==> src/rtl/warp_issue_scheduler_pkg.sv <==
// Purpose: shared constants and helpers for the warp issue scheduler.
//   - OP_* : lane opcode encodings (OP_NOP makes the lanes hold state)
//   - DEF_NUM_WARPS / DEF_LANES : default sizing
//   - wid_width() : width of a warp id for a given warp count
package gpu_sched_pkg;

    localparam logic [1:0] OP_ADD = 2'b00;
    localparam logic [1:0] OP_MUL = 2'b01;
    localparam logic [1:0] OP_AND = 2'b10;
    localparam logic [1:0] OP_NOP = 2'b11;

    localparam int DEF_NUM_WARPS = 4;
    localparam int DEF_LANES     = 8;

    function automatic int wid_width(input int num_warps);
        return (num_warps <= 2) ? 1 : $clog2(num_warps);
    endfunction

endpackage

==> src/rtl/warp_issue_scheduler_if.sv <==
// Purpose: bundle of the warp request handshake and the lane-array issue /
// writeback outputs of the warp issue scheduler.
//   req_valid/req_opcode/req_mask/issue_stall : driven by the warp buffers
//   req_ready, issue_*, lane_*, wb_*, warp_busy, issue_count : driven by
//   the scheduler
// Handshake: warp w's instruction is consumed on a cycle where
// req_valid[w] and req_ready[w] are both high; req_ready is one-hot or zero,
// and the warp buffer must hold its opcode/mask stable while valid.
interface warp_issue_scheduler_if
    import gpu_sched_pkg::*;
#(
    parameter int NUM_WARPS = DEF_NUM_WARPS,
    parameter int LANES     = DEF_LANES,
    parameter int CNT_W     = 16,
    parameter int WID_W     = wid_width(NUM_WARPS)
);
    logic [NUM_WARPS-1:0]       req_valid;
    logic [2*NUM_WARPS-1:0]     req_opcode;
    logic [LANES*NUM_WARPS-1:0] req_mask;
    logic [NUM_WARPS-1:0]       req_ready;
    logic                       issue_stall;
    logic                       issue_valid;
    logic [WID_W-1:0]           issue_warp;
    logic [1:0]                 lane_opcode;
    logic [LANES-1:0]           lane_active;
    logic                       wb_valid;
    logic [WID_W-1:0]           wb_warp;
    logic [NUM_WARPS-1:0]       warp_busy;
    logic [CNT_W-1:0]           issue_count;

    modport master (
        output req_valid, req_opcode, req_mask, issue_stall,
        input  req_ready, issue_valid, issue_warp, lane_opcode, lane_active,
               wb_valid, wb_warp, warp_busy, issue_count
    );

    modport slave (
        input  req_valid, req_opcode, req_mask, issue_stall,
        output req_ready, issue_valid, issue_warp, lane_opcode, lane_active,
               wb_valid, wb_warp, warp_busy, issue_count
    );

endinterface

==> src/rtl/warp_issue_scheduler_rr_arbiter.sv <==
// Purpose: combinational round-robin arbiter. Searches req_i starting at
// ptr_i, wrapping modulo NUM_WARPS, and returns the first requester.
//   req_i    : request vector
//   ptr_i    : highest-priority index this cycle
//   grant_o  : one-hot grant, zero when nothing requests
//   winner_o : encoded winner (equals ptr_i when any_o is low)
//   any_o    : a grant was made
module rr_arbiter
    import gpu_sched_pkg::*;
#(
    parameter int NUM_WARPS = DEF_NUM_WARPS,
    parameter int WID_W     = wid_width(NUM_WARPS)
) (
    input  logic [NUM_WARPS-1:0] req_i,
    input  logic [WID_W-1:0]     ptr_i,
    output logic [NUM_WARPS-1:0] grant_o,
    output logic [WID_W-1:0]     winner_o,
    output logic                 any_o
);

    always_comb begin
        logic [WID_W-1:0] idx;
        any_o    = 1'b0;
        winner_o = ptr_i;
        idx      = ptr_i;
        // NUM_WARPS is a power of two, so the WID_W-bit add wraps for free.
        for (int i = 0; i < NUM_WARPS; i++) begin
            idx = ptr_i + WID_W'(i);
            if (!any_o && req_i[idx]) begin
                any_o    = 1'b1;
                winner_o = idx;
            end
        end
        grant_o = any_o ? (NUM_WARPS'(1) << winner_o) : '0;
    end

endmodule

==> src/rtl/warp_issue_scheduler.sv <==
// Purpose: shares one SIMD lane array between NUM_WARPS warps. Each cycle a
// round-robin winner among eligible warps (valid, not in flight, no stall)
// is granted; its opcode and lane mask are registered onto the lane
// controls the next cycle, and the writeback tag follows one cycle later.
// A warp stays busy from the cycle after its grant through its writeback.
//   clk, rst_n : clock, asynchronous active-low reset
//   bus        : request handshake, lane controls, writeback, status
module warp_issue_scheduler
    import gpu_sched_pkg::*;
#(
    parameter int NUM_WARPS = DEF_NUM_WARPS,
    parameter int LANES     = DEF_LANES,
    parameter int CNT_W     = 16,
    parameter int WID_W     = wid_width(NUM_WARPS)
) (
    input  logic                   clk,
    input  logic                   rst_n,
    warp_issue_scheduler_if.slave  bus
);

    logic [WID_W-1:0]     ptr_q, ptr_d;
    logic                 issue_valid_q, issue_valid_d;
    logic [WID_W-1:0]     issue_warp_q, issue_warp_d;
    logic [1:0]           lane_opcode_q, lane_opcode_d;
    logic [LANES-1:0]     lane_active_q, lane_active_d;
    logic                 wb_valid_q, wb_valid_d;
    logic [WID_W-1:0]     wb_warp_q, wb_warp_d;
    logic [NUM_WARPS-1:0] busy_q, busy_d;
    logic [CNT_W-1:0]     count_q, count_d;

    logic [NUM_WARPS-1:0] eligible;
    logic [NUM_WARPS-1:0] grant;
    logic [WID_W-1:0]     winner;
    logic                 any_grant;
    logic [1:0]           sel_opcode;
    logic [LANES-1:0]     sel_mask;
    logic [NUM_WARPS-1:0] wb_clear;

    assign eligible = bus.req_valid & ~busy_q & {NUM_WARPS{~bus.issue_stall}};

    rr_arbiter #(
        .NUM_WARPS (NUM_WARPS),
        .WID_W     (WID_W)
    ) u_arb (
        .req_i    (eligible),
        .ptr_i    (ptr_q),
        .grant_o  (grant),
        .winner_o (winner),
        .any_o    (any_grant)
    );

    // Ready is combinational; gate with rst_n so it reads 0 during reset
    // even though the request inputs may already be high.
    assign bus.req_ready = grant & {NUM_WARPS{rst_n}};

    assign sel_opcode = bus.req_opcode[2*int'(winner) +: 2];
    assign sel_mask   = bus.req_mask[LANES*int'(winner) +: LANES];
    assign wb_clear   = wb_valid_q ? (NUM_WARPS'(1) << wb_warp_q) : '0;

    always_comb begin
        ptr_d         = any_grant ? winner + WID_W'(1) : ptr_q;
        issue_valid_d = any_grant;
        issue_warp_d  = any_grant ? winner : issue_warp_q;
        lane_active_d = any_grant ? sel_mask : '0;
        // An empty mask still issues but must not disturb the lanes.
        lane_opcode_d = (any_grant && (sel_mask != '0)) ? sel_opcode : OP_NOP;
        wb_valid_d    = issue_valid_q;
        wb_warp_d     = issue_warp_q;
        // A warp cannot be granted while busy, so set and clear never
        // target the same bit in one cycle.
        busy_d        = (busy_q & ~wb_clear) | grant;
        count_d       = (any_grant && (count_q != '1)) ? count_q + CNT_W'(1) : count_q;
    end

    always_ff @(posedge clk or negedge rst_n) begin
        if (!rst_n) begin
            ptr_q         <= '0;
            issue_valid_q <= 1'b0;
            issue_warp_q  <= '0;
            lane_opcode_q <= '0;
            lane_active_q <= '0;
            wb_valid_q    <= 1'b0;
            wb_warp_q     <= '0;
            busy_q        <= '0;
            count_q       <= '0;
        end else begin
            ptr_q         <= ptr_d;
            issue_valid_q <= issue_valid_d;
            issue_warp_q  <= issue_warp_d;
            lane_opcode_q <= lane_opcode_d;
            lane_active_q <= lane_active_d;
            wb_valid_q    <= wb_valid_d;
            wb_warp_q     <= wb_warp_d;
            busy_q        <= busy_d;
            count_q       <= count_d;
        end
    end

    assign bus.issue_valid = issue_valid_q;
    assign bus.issue_warp  = issue_warp_q;
    assign bus.lane_opcode = lane_opcode_q;
    assign bus.lane_active = lane_active_q;
    assign bus.wb_valid    = wb_valid_q;
    assign bus.wb_warp     = wb_warp_q;
    assign bus.warp_busy   = busy_q;
    assign bus.issue_count = count_q;

endmodule
==> src/flat_wrapper.sv <==
// flat-port wrapper written by rule: the top's interface ports become plain ports
module warp_issue_scheduler_flat import gpu_sched_pkg::*;
#(
    parameter int NUM_WARPS = DEF_NUM_WARPS,
    parameter int LANES     = DEF_LANES,
    parameter int CNT_W     = 16,
    parameter int WID_W     = wid_width(NUM_WARPS)
)
  (clk, rst_n, bus_req_valid, bus_req_opcode, bus_req_mask, bus_issue_stall, bus_req_ready, bus_issue_valid, bus_issue_warp, bus_lane_opcode, bus_lane_active, bus_wb_valid, bus_wb_warp, bus_warp_busy, bus_issue_count);
  warp_issue_scheduler_if #(.NUM_WARPS(NUM_WARPS), .LANES(LANES), .CNT_W(CNT_W), .WID_W(WID_W)) bus_i ();
  input  logic clk;
  input  logic rst_n;
  input wire logic [$bits(bus_i.req_valid)-1:0] bus_req_valid;
  input wire logic [$bits(bus_i.req_opcode)-1:0] bus_req_opcode;
  input wire logic [$bits(bus_i.req_mask)-1:0] bus_req_mask;
  input wire logic [$bits(bus_i.issue_stall)-1:0] bus_issue_stall;
  output wire logic [$bits(bus_i.req_ready)-1:0] bus_req_ready;
  output wire logic [$bits(bus_i.issue_valid)-1:0] bus_issue_valid;
  output wire logic [$bits(bus_i.issue_warp)-1:0] bus_issue_warp;
  output wire logic [$bits(bus_i.lane_opcode)-1:0] bus_lane_opcode;
  output wire logic [$bits(bus_i.lane_active)-1:0] bus_lane_active;
  output wire logic [$bits(bus_i.wb_valid)-1:0] bus_wb_valid;
  output wire logic [$bits(bus_i.wb_warp)-1:0] bus_wb_warp;
  output wire logic [$bits(bus_i.warp_busy)-1:0] bus_warp_busy;
  output wire logic [$bits(bus_i.issue_count)-1:0] bus_issue_count;
  assign bus_i.req_valid = bus_req_valid;
  assign bus_i.req_opcode = bus_req_opcode;
  assign bus_i.req_mask = bus_req_mask;
  assign bus_i.issue_stall = bus_issue_stall;
  assign bus_req_ready = bus_i.req_ready;
  assign bus_issue_valid = bus_i.issue_valid;
  assign bus_issue_warp = bus_i.issue_warp;
  assign bus_lane_opcode = bus_i.lane_opcode;
  assign bus_lane_active = bus_i.lane_active;
  assign bus_wb_valid = bus_i.wb_valid;
  assign bus_wb_warp = bus_i.wb_warp;
  assign bus_warp_busy = bus_i.warp_busy;
  assign bus_issue_count = bus_i.issue_count;
  warp_issue_scheduler #(.NUM_WARPS(NUM_WARPS), .LANES(LANES), .CNT_W(CNT_W), .WID_W(WID_W)) u_core (.clk(clk), .rst_n(rst_n), .bus(bus_i));
endmodule
==> config.mk <==
export PLATFORM = asap7
export DESIGN_NAME = warp_issue_scheduler_flat
export DESIGN_NICKNAME = d
export VERILOG_FILES = /design/src/rtl/warp_issue_scheduler_pkg.sv /design/src/rtl/warp_issue_scheduler_if.sv /design/src/rtl/warp_issue_scheduler_rr_arbiter.sv /design/src/rtl/warp_issue_scheduler.sv /design/src/flat_wrapper.sv
export SDC_FILE = /design/constraint.sdc
export NUM_CORES = 1
export LEC_CHECK = 0
export ABC_CLOCK_PERIOD_IN_PS = 534
export BUFFER_PORTS_ARGS = -buffer_cell BUFx2_ASAP7_75t_R
export CELL_PAD_IN_SITES_DETAIL_PLACEMENT = 1
export CELL_PAD_IN_SITES_GLOBAL_PLACEMENT = 1
export CORE_UTILIZATION = 25
export CORNER = BC
export DETAILED_ROUTE_END_ITERATION = 8
export GPL_TIMING_DRIVEN = 0
export PLACE_DENSITY_LB_ADDON = 0.1
export SLEW_MARGIN = 20
export SYNTH_ARGS = -nofsm -noshare
export SYNTH_HDL_FRONTEND = slang
export SYNTH_SLANG_ARGS = --single-unit
==> constraint.sdc <==
# times in ps, capacitances in fF
create_clock -name clk -period 534 [get_ports clk]
set_clock_uncertainty 10 [all_clocks]
set_input_delay 80.1 -clock clk [delete_from_list [all_inputs] [get_ports clk]]
set_output_delay 80.1 -clock clk [all_outputs]
set_load 5 [all_outputs]
# After elaboration in Yosys (flattened, before gate mapping)
# Cells that the tools add are included.
[totals] regBits=38 inputBits=47 out_inout_bits=40 wordCells=59
[op_classes] add_sub_neg=5 n_lt_le_gt_ge=4 n_eq_ne=1 n_shift=4 mux=19 n_bitwise=8 n_reduce_logical=9
[ops] cell="32-bit by 6-bit variable part select with 8-bit output" count=1
[ops] cell="16-bit by 1-bit adder with 16-bit output (second input constant)" count=1
[ops] cell="4-bit AND" count=4
[ops] cell="16-bit != test (second input constant)" count=1
[ops] cell="2-bit by 3-bit < comparator with 1-bit output (second input constant)" count=4
[ops] cell="1-bit binary-select mux with 2-bit select" count=4
[ops] cell="1-bit 2-to-1 mux" count=8
[ops] cell="2-bit 2-to-1 mux" count=4
[ops] cell="4-bit 2-to-1 mux" count=2
[ops] cell="8-bit 2-to-1 mux" count=1
[ops] cell="4-bit inverter" count=2
[ops] cell="8-bit nonzero test" count=1
[ops] cell="8-bit by 4-bit variable part select with 2-bit output" count=1
[ops] cell="1-bit by 2-bit left shift with 4-bit output (first input constant)" count=2
[ops] cell="1-bit logical AND" count=5
[ops] cell="2-bit by 1-bit adder with 2-bit output (second input constant)" count=2
[ops] cell="2-bit adder (second input constant)" count=2
[ops] cell="4-bit bitwise OR" count=1
[ops] cell="1-bit logical NOT" count=3
[ops] cell="1-bit inverter" count=1

# Longest topological paths before layout
# Gate-level depths: netlist (run 1).
[depth] ltp_word=19 ltp_mapped=11

# By module
# From an unflattened synthesis (run 1), not the netlist that was laid out.
[unflattened] hier_cells=265 hier_area_um2=34.700
[modules_own_cells] mod="warp_issue_scheduler" n_inst=1 cells_per_inst=228 area_each_um2=30.749 seq_area_each_um2=14.405
[modules_own_cells] mod="rr_arbiter" n_inst=1 cells_per_inst=37 area_each_um2=3.951 seq_area_each_um2=0.000

# Worst setup path before layout (run 1)
# OpenSTA, ideal clock, no wires.
[synth_timing] path_kind="input to output" startpoint="in bus_issue_stall" endpoint="out bus_req_ready[3]" t_arrival_ps=250.6 required_ps=443.9 setup_slack_ps=193.3 cell_stages=6 path_buffers=2 cell_sequence="BUFx6f OR3x1 AO221x1 NAND3x1 BUFx2 AND3x1"
[synth_via] elab_chain_len=17 elab_cells_between_ends=26 classes_between="shift (1); mux (16); bitwise (3); reduce/logical (6)"
[synth_lines] item="start: declaration" line_no="flat_wrapper.sv:16" rtl="input wire logic [$bits(bus_i.issue_stall)-1:0] bus_issue_stall;"
[synth_lines] item="1-bit inverter *" line_no="warp_issue_scheduler.sv:39" rtl="assign eligible = bus.req_valid & ~busy_q & {NUM_WARPS{~bus.issue_stall}};"
[synth_lines] item="4-bit AND *" line_no="warp_issue_scheduler.sv:39"
[synth_lines] item="1-bit binary-select mux with 2-bit select" line_no="warp_issue_scheduler_rr_arbiter.sv:29" rtl="if (!any_o && req_i[idx]) begin"
[synth_lines] item="1-bit 2-to-1 mux (implied by the code)" line_no="warp_issue_scheduler_rr_arbiter.sv:29"
[synth_lines] item="1-bit 2-to-1 mux" line_no="warp_issue_scheduler_rr_arbiter.sv:29"
[synth_lines] item="1-bit logical NOT" line_no="warp_issue_scheduler_rr_arbiter.sv:29"
[synth_lines] item="1-bit logical AND" line_no="warp_issue_scheduler_rr_arbiter.sv:29"
[synth_lines] item="1-bit 2-to-1 mux" line_no="warp_issue_scheduler_rr_arbiter.sv:29"
[synth_lines] item="1-bit logical NOT" line_no="warp_issue_scheduler_rr_arbiter.sv:29"
[synth_lines] item="1-bit logical AND" line_no="warp_issue_scheduler_rr_arbiter.sv:29"
[synth_lines] item="1-bit 2-to-1 mux" line_no="warp_issue_scheduler_rr_arbiter.sv:29"
[synth_lines] item="1-bit logical NOT" line_no="warp_issue_scheduler_rr_arbiter.sv:29"
[synth_lines] item="1-bit logical AND" line_no="warp_issue_scheduler_rr_arbiter.sv:29"
[synth_lines] item="2-bit 2-to-1 mux" line_no="warp_issue_scheduler_rr_arbiter.sv:29"
[synth_lines] item="1-bit by 2-bit left shift with 4-bit output" line_no="warp_issue_scheduler_rr_arbiter.sv:34" rtl="grant_o = any_o ? (NUM_WARPS'(1) << winner_o) : '0;"
[synth_lines] item="4-bit 2-to-1 mux *" line_no="warp_issue_scheduler_rr_arbiter.sv:34"
[synth_lines] item="4-bit AND *" line_no="warp_issue_scheduler.sv:54" rtl="assign bus.req_ready = grant & {NUM_WARPS{rst_n}};"
[synth_lines] item="end: declaration" line_no="flat_wrapper.sv:17" rtl="output wire logic [$bits(bus_i.req_ready)-1:0] bus_req_ready;"
# Mark *: on every way between the ends. The rest lies on a longest branch, timed or not. The select of a mux whose other input is x is not followed.

# Worst setup path in the final report (run 1)
[layout_timing] startpoint="reg u_core.ptr_q[1]" endpoint="out bus_req_ready[3]"
[layout_via] elab_chain_len=15 elab_cells_between_ends=27 classes_between="add/sub (3); shift (1); mux (16); bitwise (1); reduce/logical (6)"
[layout_lines] item="start: declaration" line_no="warp_issue_scheduler.sv:21" rtl="logic [WID_W-1:0] ptr_q, ptr_d;"
[layout_lines] item="start signal: assignment" line_no="warp_issue_scheduler.sv:87" rtl="ptr_q <= ptr_d;"
[layout_lines] item="branches (longest 13 deep; another with 2-bit by 1-bit adder with 2-bit output)"
[layout_lines] item="4-bit 2-to-1 mux *" line_no="warp_issue_scheduler_rr_arbiter.sv:34"
[layout_lines] item="4-bit AND *" line_no="warp_issue_scheduler.sv:54"
# Every way passes the cells marked *. The select of a mux whose other input is x is not followed.

==> metrics.md, run 1 <==
| Metric | Value |
|---|---|
| CP Capture Type | `output pin` |
| Die area | `around 190 um^2` |
| Final HPWL DP | `around 750 um` |
| Cells on worst reg2reg path | `8` |
| Final Net Count | `424` |
| Initial core utilization | `around 26%` |
| Commonest cells after routing, fill and taps aside | `88 x BUFx2, 38 x INVx1, 38 x DFFASRHQNx1, 38 x TIEHIx1, 23 x AND2x2` |
| Rel. slew slack | `a little under three fifths` |
| GRT M4 Usage | `roughly 2.1%` |
| Vias per inst | `~6` |
| Setup TNS | `0 ps` |
| Dominant cell type by area after synthesis | `DFFASRHQNx1` |
| Vias in the first global route | `about 2,800` |
| GRT Resource Usage Total | `~6%` |
| Post-route design area | `around 46 um^2` |
| Library cells used by synthesis | `41` |
| Pwr per Cell Area | `14,800 mW/mm^2` |
| Reg-to-reg slack, setup | `about 230 ps` |
| WL/cell | `1.99 um` |
| Ratio of cells with drive above 1 in the final layout | `45.2%` |
| M3 usage | `between 10% and 20%` |
| Minimum clock period | `about 390 ps` |
| Area of the core | `around 140 um^2` |
| Sequential area share after synthesis | `around 41%` |
| Syn Std Cell Area | `approximately 35 um^2` |
| Slew @ Worst Pin | `roughly 140 ps` |
| Ys flop type | `DFFASRHQNx1` |
| Hold Path End | `u_core.bus.wb_valid` |
| Worst hold path type | `flop to flop` |
| Max-slew violations | `0` |
| Synthesized instance count | `roughly 250` |
| Die Ht | `around 14 um` |
| M2 usage | `between 10% and 20%` |
| Congestion Overflow GR | `0` |
| Cts-stage hold buffer count | `0` |
| CP startpoint kind | `flop` |
| Clock transition at path regs | `between 15 and 20 ps` |
| Routability-driven placement congestion ratio | `0.530` |
| N_diodes | `0` |
| Critical R2R Launch | `u_core.bus.issue_count[1]` |
| Area Overhead vs Synth | `31.1%` |
| Pwr Total | `~0.00069 W` |
| Reg2reg end | `u_core.bus.issue_count[13]` |
| Arrival time worst endpoint | `between 200 and 300 ps` |
| Post-CTS Setup Inserts | `0` |
| Final Hold Fails | `0` |
| CTS max path bufs | `2` |
| # setup viols final | `0` |
| Synth Area per Inst | `approximately 0.14 um^2` |
| CTS Sinks | `38` |
| DRT Pass-1 Iters | `3` |
| Worst-skew pair later-pin latency | `between 40 and 50 ps` |
| Io pins | `just under 90` |
| TritonCTS clock tree | `done` |
| FFs w/ async S/R, synth | `100%` |
| Cells after DPL | `approximately 460` |
| Crit path required time | `444 ps` |
| Starting DRT DRC Count | `roughly 70` |
| Fmax | `approximately 2.6 GHz` |
| Largest net degree at the start of global routing | `43` |
| WS Path Type | `flop to output pin` |
| Commonest non-fill, non-tap cell in the layout | `BUFx2` |
| Hold path start | `u_core.bus.issue_valid` |
| Crit Path Max Fanout | `10` |
| Post-synth top area share | `around 41%` |
| Unrepaired setup endpoints after global routing | `false` |
| Placed cell area | `between 40 and 50 um^2` |
| TritonCTS Buffers | `5` |
| Max cap viols | `0` |
| Status | `finished, final reports clean` |
| Peak VDD IR | `2460 uV` |
| Via count | `roughly 2,800` |
| Clock root buffer | `BUFx4` |
| Final antenna-violating net count | `0` |
| Final WL | `between 900 and 1000 um` |
| Min-Delay Path Depth | `1` |
| Top cells by area, synth | `DFFASRHQNx1 41%, AO221x1 6.2%, AND2x2 5.7%` |
| Period utilization | `73.0%` |
| Syn. warnings | `1` |
| Non-Filler Instances | `approximately 460` |
| PortBufs | `85` |
| DIE WIDTH | `13.9 um` |
| First-pass GRT wire length | `between 1000 and 1500 um` |
| H-Tree Depth | `2` |
| Busiest grt layer | `M2` |
| Seq cells post-synth | `38` |
| Row count | `43` |
| DRC | `0` |
| PostCTS Resize Cnt | `0` |
| Hold Worst Slack | `roughly 24 ps` |
| Leakage | `around 24 nW` |
[sequential cells by signal (all words and copies together) (netlist names)]
register	flops
u_core.bus.issue_warp	2
u_core.bus.issue_count	16
u_core.ptr_q	2
u_core.bus.wb_valid	1
u_core.bus.issue_valid	1
u_core.bus.warp_busy	4
u_core.bus.lane_active	8
u_core.bus.wb_warp	2
u_core.bus.lane_opcode	2
[metrics by stage]
step | setup slack [ps] | utilization, %
2_1_floorplan | 193 | -
3_5_place_dp | 163 | 33.3
4_1_cts | 143 | 33.8
6_report | 144 | 33.8
5_1_grt | 133 | 33.8
3_3_place_gp | 164 | 33.3
[critical path, cell delays in order (launching register included)]
cell and delay [ps]:
DFFASRHQNx1 59, INVx1 28, OR3x1 26, AO221x1 31
NAND3x1 36, BUFx2 33, AND3x1 21, BUFx2 20
[routing by layer]
layer	vias up	wire, um
M6	0	0
M4	50	61
M7	-	0
M1	1083	-
M5	0	40
M3	132	415
M2	1526	403
[cells in the mapped netlist, types with 2 or more instances]
cell type and n:
DFFASRHQNx1 38, INVx1 38, AND2x2 23, AO221x1 15, OA21x2 13, OR3x1 13, AND3x1 12, AO21x1 10
XNOR2x2 10, NAND2x1 8, OR2x2 7, OAI21x1 5, AND4x1 4, AO32x1 4, OR4x1 4, AO22x1 3
AOI21x1 3, BUFx2 3, BUFx6f 3, NAND3x1 3, OR5x1 3, AND3x2 2, AO31x2 2, AOI211x1 2
BUFx3 2, OA211x2 2, OA22x2 2
[power breakdown]
group          internal [W]  switching (W)
logic              0.000198       0.000242
registers          0.000153      0.0000306
clock network     0.0000309      0.0000340
total              0.000382       0.000306
[cell type report]
cell class | instances | area, um^2
fillers | 847 | 90.9
multi-input cells | 159 | 17.9
flip-flops and latches | 38 | 14.4
repair buffers | 85 | 6.20
well taps | 86 | 2.51
inverters | 41 | 1.91
tie cells | 38 | 1.66
plain buffers | 9 | 1.09
clock buffers | 6 | 0.685
[worst max-delay path by stage]
stage                          start          endpoint  slack, ps
floorplan            bus_issue_stall  bus_req_ready[3]        193
global placement    bus_req_valid[3]  bus_req_ready[3]        164
detailed placement  bus_req_valid[3]  bus_req_ready[3]        163
CTS                  u_core.ptr_q[1]  bus_req_ready[3]        143
global route         u_core.ptr_q[1]  bus_req_ready[3]        133
finish               u_core.ptr_q[1]  bus_req_ready[3]        144
[logic make-up after synthesis]
group | Yosys count | synth area share [%]
other cells | 1 | 0.124
compound gates | 64 | 22.7
flops | 38 | 40.7
buf+inv | 50 | 8.49
xor+xnor | 11 | 5.03
simple gates | 84 | 22.9
Power figures use the tool's default switching activity.
==> run 2, diff against run 1 <==
--- a/config.mk
+++ b/config.mk
@@ -5,7 +5,7 @@
 export SDC_FILE = /design/constraint.sdc
 export NUM_CORES = 1
 export LEC_CHECK = 0
-export ABC_CLOCK_PERIOD_IN_PS = 534
+export ABC_CLOCK_PERIOD_IN_PS = 350
 export BUFFER_PORTS_ARGS = -buffer_cell BUFx2_ASAP7_75t_R
 export CELL_PAD_IN_SITES_DETAIL_PLACEMENT = 1
 export CELL_PAD_IN_SITES_GLOBAL_PLACEMENT = 1
==> constraint.sdc (replaced) <==
# times in ps, capacitances in fF
create_clock -name clk -period 350 [get_ports clk]
set_clock_uncertainty 10 [all_clocks]
set_input_delay 52.5 -clock clk [delete_from_list [all_inputs] [get_ports clk]]
set_output_delay 52.5 -clock clk [all_outputs]
set_load 5 [all_outputs]
==> metrics.md, run 2 (synthesis results as in run 1) <==
| Metric | Value |
|---|---|
| Fillers | `846 (-0.12%)` |
| Multi-input gate area | `18.1 um^2 (+0.81%)` |
| First-pass GRT wire length | `1430 um (unchanged)` |
| DRC | `0 (unchanged)` |
| Rel. slew slack | `54.9% (-0.23 points)` |
| DRT Pass-1 Iters | `3 (unchanged)` |
| Final WL | `918 um (-0.22%)` |
| H-Tree Depth | `2 (unchanged)` |
| Max-slew violations | `0 (unchanged)` |
| Max reg flops | `16 (unchanged)` |
| Crit path required time | `288 ps (-156 ps)` |
| CP Capture Type | `output pin` |
| Final setup margin | `9.58 ps (-135 ps)` |
| Congestion Overflow GR | `0 (unchanged)` |
| Via count | `2,815 (+0.86%)` |
| Slew @ Worst Pin | `144 ps (+0.736 ps)` |
| Crit Path Max Fanout | `10 (unchanged)` |
| Ratio of cells with drive above 1 in the final layout | `46.0% (+0.82 points)` |
| Period utilization | `a little under 100%` |
| N_diodes | `0 (unchanged)` |
| Routability-driven placement congestion ratio | `0.530 (unchanged)` |
| Minimum clock period | `about 340 ps` |
| Final Net Count | `426 (+0.47%)` |
| Vias per inst | `6.07 (+0.43%)` |
| Worst-skew pair later-pin latency | `42 ps (about the same)` |
| Clock transition at path regs | `16 ps (about the same)` |
| TritonCTS Buffers | `5 (unchanged)` |
| Row count | `43 (unchanged)` |
| CTS max path bufs | `2 (unchanged)` |
| # setup viols final | `0 (unchanged)` |
| Setup TNS | `0 ps (unchanged)` |
| Clock root buffer | `BUFx4` |
| Vias in the first global route | `2,806 (+0.071%)` |
| CP startpoint kind | `flop` |
| TritonCTS clock tree | `done` |
| Largest net degree at the start of global routing | `43 (unchanged)` |
| Final HPWL DP | `746 um (unchanged)` |
| Core Util, Final | `34.1% (+0.29 points)` |
| Pwr per Cell Area | `22,800 mW/mm^2 (+54%)` |
| Final antenna-violating net count | `0 (unchanged)` |
| Final Hold Fails | `0 (unchanged)` |
| Status | `finished, final reports clean` |
| CTS Sinks | `38 (unchanged)` |
| Starting DRT DRC Count | `64 (-5.9%)` |
| Leakage | `23.9 nW (+1.6%)` |
| Pre-CTS worst setup slack | `33.7 ps (-129 ps)` |
| WL/cell | `1.98 um (-0.65%)` |
| Die area | `193 um^2 (unchanged)` |
| Area of the core | `137 um^2 (unchanged)` |
| Sequential cell area | `14.4 um^2 (unchanged)` |
| DIE WIDTH | `13.9 um (unchanged)` |
| Cts-stage hold buffer count | `0 (unchanged)` |
| Unrepaired setup endpoints after global routing | `false` |
| Die Ht | `13.9 um (unchanged)` |
| Worst hold path type | `input pin to async pin` |
| Arrival time worst endpoint | `278 ps (-22 ps)` |
| Area Overhead vs Synth | `32.2%` |
| Commonest cells after routing, fill and taps aside | `87 x BUFx2, 38 x INVx1, 38 x DFFASRHQNx1, 38 x TIEHIx1, 23 x AND2x2` |
| PortBufs | `85 (unchanged)` |
| Commonest non-fill, non-tap cell in the layout | `BUFx2` |
| WS Path Type | `flop to output pin` |
| Io pins | `87 (unchanged)` |
| GRT Resource Usage Total | `5.86% (unchanged)` |
| Peak VDD IR | `3760 uV (+53%)` |
| Max cap viols | `0 (unchanged)` |
| Fmax | `~2.9 GHz` |
| Initial core utilization | `25.8% (unchanged)` |
## run 2: area by class of cell
| cell class | count | area share [%] |
|---|---|---|
| Multi-Input combinational cell | 159 | 38.6 |
| Sequential cell | 38 | 30.8 |
| Timing Repair Buffer | 87 | 13.6 |
| Tap cell | 86 | 5.36 |
| Inverter | 41 | 4.08 |
| Tie cell | 38 | 3.55 |
| Buffer | 9 | 2.49 |
| Clock buffer | 6 | 1.46 |
## run 2: final timing paths
| kind | startpoint | cells after the start | end | slack [ps] |
|---|---|---|---|---|
| setup / recovery | u_core.ptr_q[0] | 9 | bus_req_ready[0] | 10 |
| hold / removal | rst_n | 1 | u_core.bus.issue_count[12] | 19 |
| setup reg to reg | u_core.bus.issue_count[1] | 8 | u_core.bus.issue_count[13] | 47 |
| hold reg to reg | u_core.bus.issue_valid | 1 | u_core.bus.wb_valid | 24 |
| max in group asynchronous | rst_n | 1 | u_core.bus.issue_warp[0] | 277 |
| min in group clk | u_core.bus.issue_valid | 1 | u_core.bus.wb_valid | 24 |
## run 2: worst max-delay path, stage by stage (launching register included)
cell,delay (ps)
DFFASRHQNx1,43
BUFx6f,17
AND3x1,20
AO21x2,18
AO221x1,22
AND4x1,32
BUFx6f,19
AND2x2,21
AND3x1,19
BUFx2,20
## run 2: power breakdown
part | internal (W) | total, W | switching, W
Clock | 0.0000472 | 0.0000992 | 0.0000521
Combinational | 0.000314 | 0.000691 | 0.000377
Sequential | 0.000234 | 0.000276 | 0.0000428
Total | 0.000595 | 0.00107 | 0.000472
## run 2: through the flow
| stage | power (W) | area [um^2] | hold WS [ps] | std cells |
|---|---|---|---|---|
| 6_report | 0.00107 | 46.8 | 19.0 | 464 |
| 5_1_grt | 0.00111 | 46.8 | 24.4 | 464 |
| 4_1_cts | 0.00107 | 46.5 | 24.6 | 463 |
| 3_5_place_dp | 0.000963 | 45.7 | 26.5 | 456 |
| 3_3_place_gp | 0.000960 | 45.7 | 26.0 | 456 |
| 2_1_floorplan | 0.000819 | 37.0 | 25.6 | 285 |
## run 2: routing by layer
metal  GRT usage (%)  wire [um]  vias up
M2              13.6        397     1547
M6                 0          0        0
M4              2.11         64       50
M3              11.1        416      132
M1                 -          -     1086
M7                 0          0        -
M5              2.03         40        0
## run 2: repair_timing
action,CTS,global route
setup buffers,1,1
pin swaps,0,0
setup endpoints to repair,2,3
resized for setup,0,4
==> run 3, diff against run 2 <==
--- a/config.mk
+++ b/config.mk
@@ -6,7 +6,7 @@
 export NUM_CORES = 1
 export LEC_CHECK = 0
 export ABC_CLOCK_PERIOD_IN_PS = 350
-export BUFFER_PORTS_ARGS = -buffer_cell BUFx2_ASAP7_75t_R
+export BUFFER_PORTS_ARGS = -buffer_cell BUFx4_ASAP7_75t_R
 export CELL_PAD_IN_SITES_DETAIL_PLACEMENT = 1
 export CELL_PAD_IN_SITES_GLOBAL_PLACEMENT = 1
 export CORE_UTILIZATION = 25
==> metrics.md, run 3 (synthesis results as in run 1) <==
| Metric | Value |
|---|---|
| M4 wire length | `76 um (+19%)` |
| Area of the core | `137 um^2 (unchanged)` |
| Die Ht | `13.9 um (unchanged)` |
| Area Overhead vs Synth | `39.9%` |
| Commonest cells after routing, fill and taps aside | `90 x BUFx4, 38 x INVx1, 38 x DFFASRHQNx1, 38 x TIEHIx1, 23 x AND2x2` |
| WL/cell | `1.98 um (+0.22%)` |
| Final Hold Fails | `0 (unchanged)` |
| CTS Sinks | `38 (unchanged)` |
| Critical path depth in cells | `9 (unchanged)` |
| TritonCTS clock tree | `done` |
| H-Tree Depth | `2 (unchanged)` |
| Die area | `193 um^2 (unchanged)` |
| First-pass GRT wire length | `1460 um (+2.1%)` |
| Crit Path Max Fanout | `10 (unchanged)` |
| Minimum clock period | `340 ps (-0.712 ps)` |
| Final HPWL DP | `753 um (+1.0%)` |
| CP Capture Type | `output pin` |
| Clock transition at path regs | `17 ps (about the same)` |
| DRT Pass-1 Iters | `3 (unchanged)` |
| DRC | `0 (unchanged)` |
| Sw Ratio | `42.0% (-2.3 points)` |
| Peak VDD IR | `4750 uV (+26%)` |
| Worst-skew pair later-pin latency | `42 ps (about the same)` |
| Slowest cell on the critical path | `DFFASRHQNx1` |
| PortBufs | `85 (unchanged)` |
| Final antenna-violating net count | `0 (unchanged)` |
| Internal Power | `0.000657 W (+10%)` |
| Setup TNS | `0 ps (unchanged)` |
| Unrepaired setup endpoints after global routing | `false` |
| Routability-driven placement congestion ratio | `0.532 (+0.42%)` |
| Via count | `2,833 (+0.64%)` |
| M3 Wirelength | `429 um (+3.1%)` |
| Sequential share of power | `24.4% (-1.5 points)` |
| Post-route design area | `49.5 um^2 (+5.8%)` |
| Vias per inst | `6.09 (+0.42%)` |
| TritonCTS Buffers | `5 (unchanged)` |
| Status | `finished, final reports clean` |
| Starting DRT DRC Count | `41 (-36%)` |
| Max reg flops | `16 (unchanged)` |
| Initial core utilization | `25.8% (unchanged)` |
| Final Net Count | `425 (-0.23%)` |
| Congestion Overflow GR | `0 (unchanged)` |
| M2 wire length | `386 um (-2.8%)` |
| # setup viols final | `0 (unchanged)` |
| Ratio of cells with drive above 1 in the final layout | `46.4% (+0.41 points)` |
| Rel. slew slack | `73.2% (+18 points)` |
| Vias in the first global route | `2,807 (+0.036%)` |
| Row count | `43 (unchanged)` |
| Max cap viols | `0 (unchanged)` |
| Final setup margin | `10.3 ps (+0.712 ps)` |
| WS Path Type | `flop to output pin` |
| Multi-input gate area | `18.1 um^2 (about the same)` |
| Clk pwr share | `11.0% (+1.7 points)` |
| Sequential cell area | `14.4 um^2 (unchanged)` |
| Cells after DPL | `456 (unchanged)` |
| N_diodes | `0 (unchanged)` |
| Cell family with the largest share of critical-path delay | `simple AND/OR/NAND/NOR gates` |
| Placed cell area | `48.2 um^2 (+5.4%)` |
| CTS max path bufs | `2 (unchanged)` |
| Pwr per Cell Area | `22,900 mW/mm^2 (+0.22%)` |
| Fillers | `824 (-2.6%)` |
| DIE WIDTH | `13.9 um (unchanged)` |
| CP Cell Sequence | `BUFx6f -> AND3x1 -> AO21x2 -> AO221x1 -> AND4x2 -> BUFx6f -> AND2x2 -> AND3x1 -> BUFx4` |
| Pre-CTS worst setup slack | `29.3 ps (-4.36 ps)` |
| Leakage | `27.2 nW (+14%)` |
| Highest Signal Layer | `M5` |
| Fmax | `2.94 GHz (+0.21%)` |
| Worst hold path type | `input pin to async pin` |
| Slew @ Worst Pin | `85.7 ps (-58.6 ps)` |
| Commonest non-fill, non-tap cell in the layout | `BUFx4` |
| Largest net degree at the start of global routing | `43 (unchanged)` |
| Io pins | `87 (unchanged)` |
| Max incr delay on CP | `43 ps (about the same)` |
| Arrival time worst endpoint | `277 ps (about the same)` |
| NetSw | `0.000475 W (+0.57%)` |
| GRT Resource Usage Total | `5.94% (+0.072 points)` |
| CP startpoint kind | `flop` |
| Combinational share of power | `64.6% (-0.2 points)` |
| Clock root buffer | `BUFx4` |
| Non-Filler Instances | `465 (+0.22%)` |
| Crit path required time | `288 ps (about the same)` |
| Critical path buffer and inverter count | `3 (unchanged)` |
| Max-slew violations | `0 (unchanged)` |
| Cells on worst reg2reg path | `8 (unchanged)` |
| Final WL | `922 um (+0.44%)` |
| Period utilization | `97.1% (-0.20 points)` |
==> run 3: metal layers <==
metal / vias up / global-route usage [%]
M7: - / 0
M6: 0 / 0
M5: 0 / 1.48
M4: 47 / 2.32
M3: 157 / 11.7
M2: 1543 / 13.5
M1: 1086 / -
==> run 3: power groups by stage <==
stage	combinational [W]	sequential, W	clock [W]
floorplan	0.000541	0.000278	0
global placement	0.000718	0.000285	0
detailed placement	0.000720	0.000286	0
CTS	0.000730	0.000277	0.000128
global route	0.000766	0.000281	0.000134
finish	0.000731	0.000276	0.000125
==> run 3: layout make-up <==
| type | instances | area share [%] |
|---|---|---|
| clock buffers | 7 | 1.86 |
| clock inverters | 1 | 0.177 |
| tie cells | 38 | 3.36 |
| flip-flops and latches | 38 | 29.1 |
| well taps | 86 | 5.06 |
| inverters | 41 | 3.86 |
| plain buffers | 9 | 2.36 |
| repair buffers | 86 | 17.7 |
| multi-input cells | 159 | 36.5 |
==> run 3: final timing paths <==
| check | startpoint | end | slack (ps) |
|---|---|---|---|
| min in group clk | u_core.bus.issue_valid | u_core.bus.wb_valid | 25 |
| max in group asynchronous | rst_n | u_core.bus.warp_busy[3] | 296 |
| setup / recovery | u_core.ptr_q[0] | bus_req_ready[0] | 10 |
| setup reg to reg | u_core.bus.issue_count[1] | u_core.bus.issue_count[13] | 47 |
| hold / removal | rst_n | u_core.bus.issue_count[13] | 10 |
| hold reg to reg | u_core.bus.issue_valid | u_core.bus.wb_valid | 25 |
==> run 3: metrics by stage <==
stage	util (%)	hold WS [ps]	total power, W
5_1_grt	36.1	8.12	0.00118
2_1_floorplan	-	25.6	0.000819
6_report	36.1	9.87	0.00113
3_3_place_gp	35.1	26.0	0.00100
4_1_cts	35.9	11.4	0.00114
3_5_place_dp	35.1	25.9	0.00101
==> run 3: what timing repair did <==
action,CTS,global route
resized for setup,1,4
setup endpoints to repair,3,3
hold buffers,0,0
setup buffers,1,0
